$ cat src/rtl/seq_det_pkg.sv
// Shared definitions for the "001" detector scheduler.
package seq_det_pkg;

  // Scheduler phases: wait for a request, shift the word out, drain the
  // detector's one-cycle lag, then publish the result.
  typedef enum logic [1:0] {
    IDLE   = 2'd0,
    SHIFT  = 2'd1,
    FLUSH  = 2'd2,
    REPORT = 2'd3
  } state_t;

  // Bit pattern matched by the detector, oldest bit in the MSB.
  localparam logic [2:0] PATTERN = 3'b001;

  // Detector history after a clear. All ones has no suffix that is a prefix
  // of "001", so a fresh word starts with no partial match.
  localparam logic [2:0] HIST_CLEAR = 3'b111;

endpackage

$ cat src/rtl/seq_det_sched_det001_moore.sv
// Three-bit Moore detector for the serial pattern 0,0,1.
// The state is the history of the last three input bits. The output is a
// function of that state only, so a match shows one cycle after its last bit.
module det001_moore
  import seq_det_pkg::*;
(
  input  logic clk,
  input  logic rst,
  input  logic clr,
  input  logic in,
  output logic out
);

  logic [2:0] hist_reg;

  // Shift history; a synchronous clear discards any partial match.
  always_ff @(posedge clk or negedge rst) begin
    if (!rst) begin
      hist_reg <= HIST_CLEAR;
    end else if (clr) begin
      hist_reg <= HIST_CLEAR;
    end else begin
      hist_reg <= {hist_reg[1:0], in};
    end
  end

  assign out = (hist_reg == PATTERN);

endmodule

$ cat src/rtl/seq_det_sched.sv
// Round-robin scheduler that shares one serial "001" detector among
// N_REQ requesters. Each granted word is shifted MSB-first through the
// detector. The match count is returned, tagged with the requester id.
module seq_det_sched
  import seq_det_pkg::*;
#(
  parameter int N_REQ  = 4,
  parameter int WORD_W = 8,
  parameter int ID_W   = $clog2(N_REQ),
  parameter int CNT_W  = 4
) (
  input  logic                    clk,
  input  logic                    rst,
  input  logic [N_REQ-1:0]        req_valid,
  input  logic [N_REQ*WORD_W-1:0] req_data,
  output logic [N_REQ-1:0]        req_ready,
  output logic                    res_valid,
  output logic [ID_W-1:0]         res_id,
  output logic [CNT_W-1:0]        res_count,
  output logic                    busy
);

  // Wide enough to hold WORD_W itself.
  localparam int BC_W = $clog2(WORD_W + 1);

  state_t              state_reg;
  state_t              state_next;
  logic [ID_W-1:0]     last_grant_reg;
  logic [ID_W-1:0]     grant;
  logic                any_valid;
  logic [WORD_W-1:0]   shift_reg;
  logic [BC_W-1:0]     bit_cnt_reg;
  logic [CNT_W-1:0]    match_cnt_reg;
  logic                res_valid_reg;
  logic [ID_W-1:0]     res_id_reg;
  logic [CNT_W-1:0]    res_count_reg;
  logic                det_clr;
  logic                det_out;

  // First valid requester strictly after 'last', wrapping modulo N_REQ.
  // The scan runs from farthest to nearest so the nearest valid one wins.
  function automatic logic [ID_W-1:0] rr_pick(input logic [N_REQ-1:0] valid,
                                              input logic [ID_W-1:0]  last);
    logic [ID_W-1:0] pick;
    int              idx;
    pick = '0;
    for (int i = N_REQ; i >= 1; i--) begin
      idx = int'(last) + i;
      if (idx >= N_REQ) idx = idx - N_REQ;
      if (valid[idx]) pick = ID_W'(idx);
    end
    return pick;
  endfunction

  assign any_valid = |req_valid;
  assign grant     = rr_pick(req_valid, last_grant_reg);

  // State register.
  always_ff @(posedge clk or negedge rst) begin
    if (!rst) state_reg <= IDLE;
    else      state_reg <= state_next;
  end

  // Next state, grant pulse and detector clear.
  always_comb begin
    state_next = state_reg;
    req_ready  = '0;
    det_clr    = 1'b0;
    case (state_reg)
      IDLE: begin
        if (any_valid) begin
          state_next = SHIFT;
          det_clr    = 1'b1;
          // Ready must stay low while reset is held, even in IDLE.
          if (rst) req_ready[grant] = 1'b1;
        end
      end
      SHIFT: begin
        if (bit_cnt_reg == BC_W'(WORD_W - 1)) state_next = FLUSH;
      end
      FLUSH:   state_next = REPORT;
      REPORT:  state_next = IDLE;
      default: state_next = IDLE;
    endcase
  end

  // Word capture, serialisation, match counting and result registers.
  always_ff @(posedge clk or negedge rst) begin
    if (!rst) begin
      last_grant_reg <= ID_W'(N_REQ - 1);
      shift_reg      <= '0;
      bit_cnt_reg    <= '0;
      match_cnt_reg  <= '0;
      res_valid_reg  <= 1'b0;
      res_id_reg     <= '0;
      res_count_reg  <= '0;
    end else begin
      case (state_reg)
        IDLE: begin
          if (any_valid) begin
            shift_reg      <= req_data[grant*WORD_W +: WORD_W];
            last_grant_reg <= grant;
            bit_cnt_reg    <= '0;
            match_cnt_reg  <= '0;
          end
        end
        SHIFT: begin
          shift_reg     <= {shift_reg[WORD_W-2:0], 1'b0};
          bit_cnt_reg   <= bit_cnt_reg + 1'b1;
          match_cnt_reg <= match_cnt_reg + CNT_W'(det_out);
        end
        FLUSH: begin
          // The detector lags one cycle, so this picks up a match that
          // ends on the final bit of the word.
          match_cnt_reg <= match_cnt_reg + CNT_W'(det_out);
          res_count_reg <= match_cnt_reg + CNT_W'(det_out);
          res_id_reg    <= last_grant_reg;
          res_valid_reg <= 1'b1;
        end
        REPORT: begin
          res_valid_reg <= 1'b0;
        end
        default: res_valid_reg <= 1'b0;
      endcase
    end
  end

  det001_moore u_det (
    .clk (clk),
    .rst (rst),
    .clr (det_clr),
    .in  (shift_reg[WORD_W-1]),
    .out (det_out)
  );

  assign res_valid = res_valid_reg;
  assign res_id    = res_id_reg;
  assign res_count = res_count_reg;
  assign busy      = (state_reg != IDLE);

endmodule

$ cat config.mk
export PLATFORM = ihp-sg13g2
export DESIGN_NAME = seq_det_sched
export DESIGN_NICKNAME = d
export VERILOG_FILES = /design/src/rtl/seq_det_pkg.sv /design/src/rtl/seq_det_sched_det001_moore.sv /design/src/rtl/seq_det_sched.sv
export SDC_FILE = /design/constraint.sdc
export NUM_CORES = 1
export LEC_CHECK = 0
export BUFFER_PORTS_ARGS = -buffer_cell sg13g2_buf_2
export CORE_ASPECT_RATIO = 1.75
export CORE_MARGIN = 35
export CORE_UTILIZATION = 45
export CTS_CLUSTER_DIAMETER = 30
export CTS_CLUSTER_SIZE = 8
export DETAILED_ROUTE_END_ITERATION = 8
export PLACE_DENSITY = 0.7
export SLEW_MARGIN = 15
export SYNTH_ARGS = -nofsm -noshare
export SYNTH_HDL_FRONTEND = slang
export SYNTH_SLANG_ARGS = --single-unit
export TNS_END_PERCENT = 5
$ cat constraint.sdc
create_clock -name clk -period 1.54 [get_ports clk]
set_input_delay 0.231 -clock clk [delete_from_list [all_inputs] [get_ports clk]]
set_output_delay 0.231 -clock clk [all_outputs]
set_load 0.01 [all_outputs]
==> results.sh, run 1 <==
export IMPL_taps=0
export IMPL_hp_class="input pin to async pin"
export IMPL_crit_chain="buf_2 -> nand2b_1 -> nand3_1 -> nand3_1 -> nand3_1 -> nor3_1 -> buf_2"
export IMPL_period_share_pct=93.2
export IMPL_port_buffers=49
export IMPL_initial_core_util_pct=48.0
export IMPL_switchingPower_mw=0.837
export IMPL_routedLengthmetal2_um=3830
export IMPL_clockRootBuffer="buf_4"
export IMPL_synth_avg_cell_area_um2=16.5
export IMPL_finalMaxSlewViolations=0
export IMPL_cp_num_cells=7
export IMPL_cpMaxStageDelayCell="dfrbpq_1"
export IMPL_route_metal4_wl_um=149
export IMPL_clock_skew_ns=0.00413
export IMPL_p_per_area_nw_per_um2=792
export IMPL_p_int_mw=2.23
export IMPL_critPathBufInv=2
export IMPL_routed_via_density=5.87
export IMPL_grt_pass1_vias=1627
export IMPL_final_util_pct=57.4
export IMPL_clk_pin_slew_ns=0.04
export IMPL_drv_fanout=0
export IMPL_wl_metal3_um=3110
export IMPL_synth_most_common_cell="dfrbpq_1"
export IMPL_insertion_delay_ns=0.22
export IMPL_htree_levels=3
export IMPL_fin_crit_ns=1.44
export IMPL_cp_start_kind="flip-flop"
export IMPL_syn_to_final_growth_pct=19.5
export IMPL_peakVddDrop_mv=14.2
export IMPL_fp_dieH_um=182
export IMPL_first_pass_iters=4
export IMPL_io_pins=50
export IMPL_p_sw_share_pct=27.2
export IMPL_p_leak_nw=191
export IMPL_clock_path_buffers=2
export IMPL_synthCells=197
export IMPL_drive_gt1_share_pct=24.3
export IMPL_dp_final_hpwl_um=5890
export IMPL_cp_common_cell="nand3_1"
export IMPL_synth_distinct_cells=29
export IMPL_worstPathArrival_ns=1.20
export IMPL_seqPwrFrac_pct=52.6
export IMPL_cts_buffers=9
export IMPL_overflow=0
export IMPL_required_ns=1.31
export IMPL_pwr_share_clk_pct=12.8
export IMPL_path_max_fanout=7
export IMPL_vias=1596
export IMPL_status="completed"
export IMPL_setup_viol=0
export IMPL_grt_start_max_net_pins=9
export IMPL_syn_nets=235
export IMPL_diodes=0
export IMPL_dieArea_um2=24500
export IMPL_track_usage_pct=4.03
export IMPL_hold_viol=0
export IMPL_drc=0
export IMPL_cts_tree="done"
export IMPL_synth_common_cells="dfrbpq_1 (30), nand2_1 (21), o21ai_1 (17)"
export IMPL_synth_sequential_area_ratio_pct=45.3
export IMPL_cts_sinks=30
export IMPL_antenna_found_initial=0
export IMPL_largest_reg_flops=8
export IMPL_rsz0062_at_grt="false"
export IMPL_post_drt_wl_per_cell_um=26.1
export IMPL_drtAntennaViolNets=0
export IMPL_netlist_area_um2=3240
export IMPL_grt_pass1_wl_um=10800
export IMPL_synth_seq_cells=30
export IMPL_ys_flop_type="dfrbpq_1"
export IMPL_yosys_warnings=1
export IMPL_reg2regPathDepth=8
export IMPL_crit_family="simple AND/OR/NAND/NOR gates"
export IMPL_path_class="flip-flop to primary output"
export IMPL_slowest_delay_ns=0.24
export IMPL_gp_congestion=0.549
export IMPL_nets=310
export IMPL_tightest_slew_ns=0.301
export IMPL_first_iter_violations=89
export IMPL_p_comb_share_pct=34.6
export IMPL_core_area_um2=6760
export IMPL_timing_setup_tns_ns=0
export IMPL_end_kind="primary output"
export IMPL_fmax_mhz=697
export IMPL_maxCapViolations=0
export IMPL_die_w_um=134
export IMPL_slew_headroom_pct=88.0
export IMPL_wl_um=7090
export IMPL_synth_top_area_share_pct=45.3
export IMPL_yosysTopAreaCell="dfrbpq_1"
export IMPL_rows=28
export IMPL_ctsHoldBuffers=0
export IMPL_synthTopCellsByArea="dfrbpq_1 (45%), a221oi_1 (6.3%), mux2_1 (6.2%), o21ai_1 (4.8%), nand2_1 (4.7%)"
export IMPL_top_layer="Metal4"
## stage by stage
stage          worst slack [ns]  total power [mW]  std cells  area (um^2)  hold slack, ns
2_1_floorplan             0.333              2.44        197         3240           0.233
3_3_place_gp             0.0816              2.65        256         3690           0.248
3_5_place_dp             0.0462              2.67        256         3690           0.248
4_1_cts                 0.00609              3.06        267         3830           0.241
5_1_grt                 0.00487              3.26        272         3880           0.224
6_report                  0.104              3.07        272         3880           0.234
## worst reg2reg max path: stages (launching register included)
cell      delay, ns
dfrbpq_1       0.26
mux2_1         0.20
a22oi_1        0.09
o21ai_1        0.17
buf_1          0.11
buf_2          0.11
mux2_1         0.15
nand3_1        0.09
nand3_1        0.05
## layout by cell type, fill, tap and decap left out, types with 2 or more instances in the layout
cell type | netlist | routed
nor2b_2 | 1 | 2
and2_1 | 2 | 2
nor2b_1 | 14 | 13
buf_4 | 0 | 9
nand3b_1 | 2 | 2
a221oi_1 | 14 | 14
mux4_1 | 2 | 2
inv_1 | 11 | 13
a21oi_1 | 3 | 3
or2_1 | 4 | 4
buf_1 | 7 | 23
buf_2 | 0 | 51
nand3_1 | 10 | 10
xnor2_1 | 4 | 4
nor3_1 | 3 | 3
dfrbpq_1 | 30 | 30
mux2_1 | 11 | 11
and3_1 | 2 | 2
nand2b_1 | 8 | 8
nor2_1 | 14 | 14
o21ai_1 | 17 | 17
nand2_1 | 21 | 21
a22oi_1 | 8 | 8
## metal layers
metal,GRT usage (%),vias to the layer above
Metal1,-,873
Metal5,0,-
Metal3,6.53,25
Metal4,0,0
Metal2,9.92,698
## kinds of logic after synthesis
group           share of synthesized area [%]
compound gates                           15.4
xor+xnor                                 1.79
flops                                    45.3
mux                                      8.50
simple gates                             22.8
buf+inv                                  6.26
## power by group through the flow
stage               Sequential (mW)  Clock [mW]  Combinational, mW
floorplan                      1.59           0              0.851
global placement               1.63           0               1.02
detailed placement             1.63           0               1.04
CTS                            1.62       0.399               1.05
global route                   1.64       0.433               1.18
finish                         1.61       0.393               1.06
## layout make-up
type,count,area (um^2)
sequential,30,1470
timing repair buffer,74,630
multi-input combinational,146,1570
fill,424,2880
clock inverter,2,10.9
clock buffer,9,131
inverter,11,59.9
## timing repair
| action | in CTS | in global routing |
|---|---|---|
| gates resized for setup | 0 | 2 |
| endpoints found under the setup margin | 0 | 2 |
| setup buffers | 0 | 5 |
## path summary, 6_finish.rpt
kind	startpoint	endpoint	slack [ns]
worst max-delay path	last_grant_reg[1]$_DFFE_PN1P_	req_ready[0]	0.10
worst min-delay path	rst	state_reg[1]$_DFFE_PN0P_	0.23
worst max register to register	last_grant_reg[1]$_DFFE_PN1P_	shift_reg[3]$_DFFE_PN0P_	0.20
worst min register to register	shift_reg[7]$_DFFE_PN0P_	u_det.hist_reg[0]$_DFF_PN1_	0.26
max in group asynchronous	rst	u_det.hist_reg[1]$_DFF_PN1_	0.78
min in group clk	shift_reg[7]$_DFFE_PN0P_	u_det.hist_reg[0]$_DFF_PN1_	0.26
(Power assumes the default switching activity.)
==> inputs of run 2 (changes only) <==
Settings changed: CORE_UTILIZATION 45 to 30, PLACE_DENSITY 0.7 to unset.
==> run 2 against run 1 <==
Non-clock buffer count rose by 1. Utilization fell by 20 points. Critical path depth did not move. Hold slack improved by 0.0063 ns. Maximum frequency fell by 1.8%. Global-route usage fell by 0.45 points. Critical path type unchanged. Clock power barely moved. Register-to-register slack got worse by 0.12 ns. Largest power group unchanged. Total power rose by 1.2%. Sequential power barely moved.
==> results.sh, run 2 (synthesis results as in run 1) <==
export IMPL_cp_start_kind="flip-flop"
export IMPL_mostFrequentLayoutCell="buf_2"
export IMPL_drc=0
export IMPL_die_w_um=149
export IMPL_multiInputGateArea_um2=1570
export IMPL_wl_um=7860
export IMPL_path_class="flip-flop to primary output"
export IMPL_period_share_pct=95.0
export IMPL_routedLengthmetal2_um=3570
export IMPL_routed_via_density=6.03
export IMPL_seq_area_um2=1470
export IMPL_dp_final_hpwl_um=6580
export IMPL_track_usage_pct=3.58
export IMPL_fin_crit_ns=1.46
export IMPL_syn_to_final_growth_pct=19.9
export IMPL_cts_sinks=30
export IMPL_fillers=708
export IMPL_finalMaxSlewViolations=0
export IMPL_status="completed"
export IMPL_route_metal4_wl_um=252
export IMPL_antenna_found_initial=0
export IMPL_cts_tree="done"
export IMPL_core_area_um2=10400
export IMPL_timing_setup_tns_ns=0
export IMPL_tightest_slew_ns=0.278
export IMPL_fmax_mhz=684
export IMPL_required_ns=1.31
export IMPL_cts_buffers=9
export IMPL_vias=1647
export IMPL_final_cell_mix="buf_2 (51), dfrbpq_1 (30), buf_1 (23)"
export IMPL_worst_slack_ns=0.0775
export IMPL_insertion_delay_ns=0.22
export IMPL_slew_headroom_pct=88.9
export IMPL_end_kind="primary output"
export IMPL_rsz0062_at_grt="false"
export IMPL_hp_class="input pin to async pin"
export IMPL_top_layer="Metal4"
export IMPL_clockRootBuffer="buf_4"
export IMPL_taps=0
export IMPL_io_pins=50
export IMPL_place_ws_ns=0.126
export IMPL_drive_gt1_share_pct=24.5
export IMPL_grt_pass1_wl_um=11700
export IMPL_first_iter_violations=106
export IMPL_ctsHoldBuffers=0
export IMPL_clock_skew_ns=0.00336
export IMPL_htree_levels=3
export IMPL_gp_congestion=0.566
export IMPL_worstPathArrival_ns=1.23
export IMPL_grt_start_max_net_pins=9
export IMPL_nets=311
export IMPL_overflow=0
export IMPL_hold_viol=0
export IMPL_first_pass_iters=4
export IMPL_grt_pass1_vias=1710
export IMPL_rows=35
export IMPL_dieArea_um2=30800
export IMPL_wl_metal3_um=4040
export IMPL_p_leak_nw=413
export IMPL_drv_fanout=0
export IMPL_maxCapViolations=0
export IMPL_post_drt_wl_per_cell_um=28.8
export IMPL_fp_dieH_um=208
export IMPL_p_per_area_nw_per_um2=799
export IMPL_peakVddDrop_mv=10.9
export IMPL_largest_reg_flops=8
export IMPL_setup_viol=0
export IMPL_port_buffers=49
export IMPL_initial_core_util_pct=31.3
export IMPL_diodes=0
export IMPL_clock_path_buffers=2
export IMPL_drtAntennaViolNets=0
export IMPL_path_max_fanout=8
export IMPL_clk_pin_slew_ns=0.04
-- run 2: changes by cell type in the layout (fill, tap and decap cells not counted), sizes merged --
cell  before  now
buf       83   84
-- run 2: routing by layer --
layer / vias to the layer above / GRT usage, %
Metal5: - / 0
Metal4: 0 / 0
Metal3: 26 / 6.30
Metal2: 742 / 8.22
Metal1: 879 / -
-- run 2: worst max-delay path, stage by stage, from the launching register on --
cell,delay [ns]
dfrbpq_1,0.24
buf_1,0.11
nand2_2,0.04
a21oi_2,0.05
o21ai_1,0.15
buf_4,0.14
nor2b_1,0.14
buf_2,0.13
-- run 2: final cells by class --
class,count,share of cell area (%)
multi-input combinational,146,40.5
inverter,11,1.54
clock inverter,2,0.280
timing repair buffer,75,16.6
clock buffer,9,3.36
sequential,30,37.8
-- run 2: power breakdown --
| group | internal (mW) | switching (mW) | total, mW |
|---|---|---|---|
| registers | 1.48 | 0.150 | 1.63 |
| clock network | 0.217 | 0.179 | 0.396 |
| logic | 0.540 | 0.543 | 1.08 |
| total | 2.23 | 0.871 | 3.11 |
-- run 2: final timing paths --
| check | start | end | slack, ns | cells after the start |
|---|---|---|---|---|
| worst max-delay path | last_grant_reg[1]$_DFFE_PN1P_ | req_ready[1] | 0.08 | 7 |
| worst min-delay path | rst | res_id[0]$_DFFE_PN0P_ | 0.24 | 1 |
| worst max register to register | last_grant_reg[1]$_DFFE_PN1P_ | shift_reg[4]$_DFFE_PN0P_ | 0.08 | 10 |
| worst min register to register | u_det.hist_reg[1]$_DFF_PN1_ | u_det.hist_reg[2]$_DFF_PN1_ | 0.28 | 1 |
| max in group asynchronous | rst | bit_cnt_reg[3]$_DFFE_PN0P_ | 0.62 | 4 |
| min in group clk | u_det.hist_reg[1]$_DFF_PN1_ | u_det.hist_reg[2]$_DFF_PN1_ | 0.28 | 1 |
-- run 2: per-stage QoR --
step	utilization, %	power [mW]	hold WS, ns	cell area (um^2)	instances
6_report	37.6	3.11	0.241	3890	273
5_1_grt	37.6	3.30	0.229	3890	273
4_1_cts	37.4	3.12	0.236	3870	272
3_5_place_dp	36.0	2.71	0.268	3730	261
3_3_place_gp	36.0	2.68	0.260	3730	261
2_1_floorplan	-	2.44	0.233	3240	197
-- run 2: timing repair --
action | in CTS | in global routing
setup buffers | 0 | 1
endpoints found under the setup margin | 0 | 2
resized for setup | 0 | 2
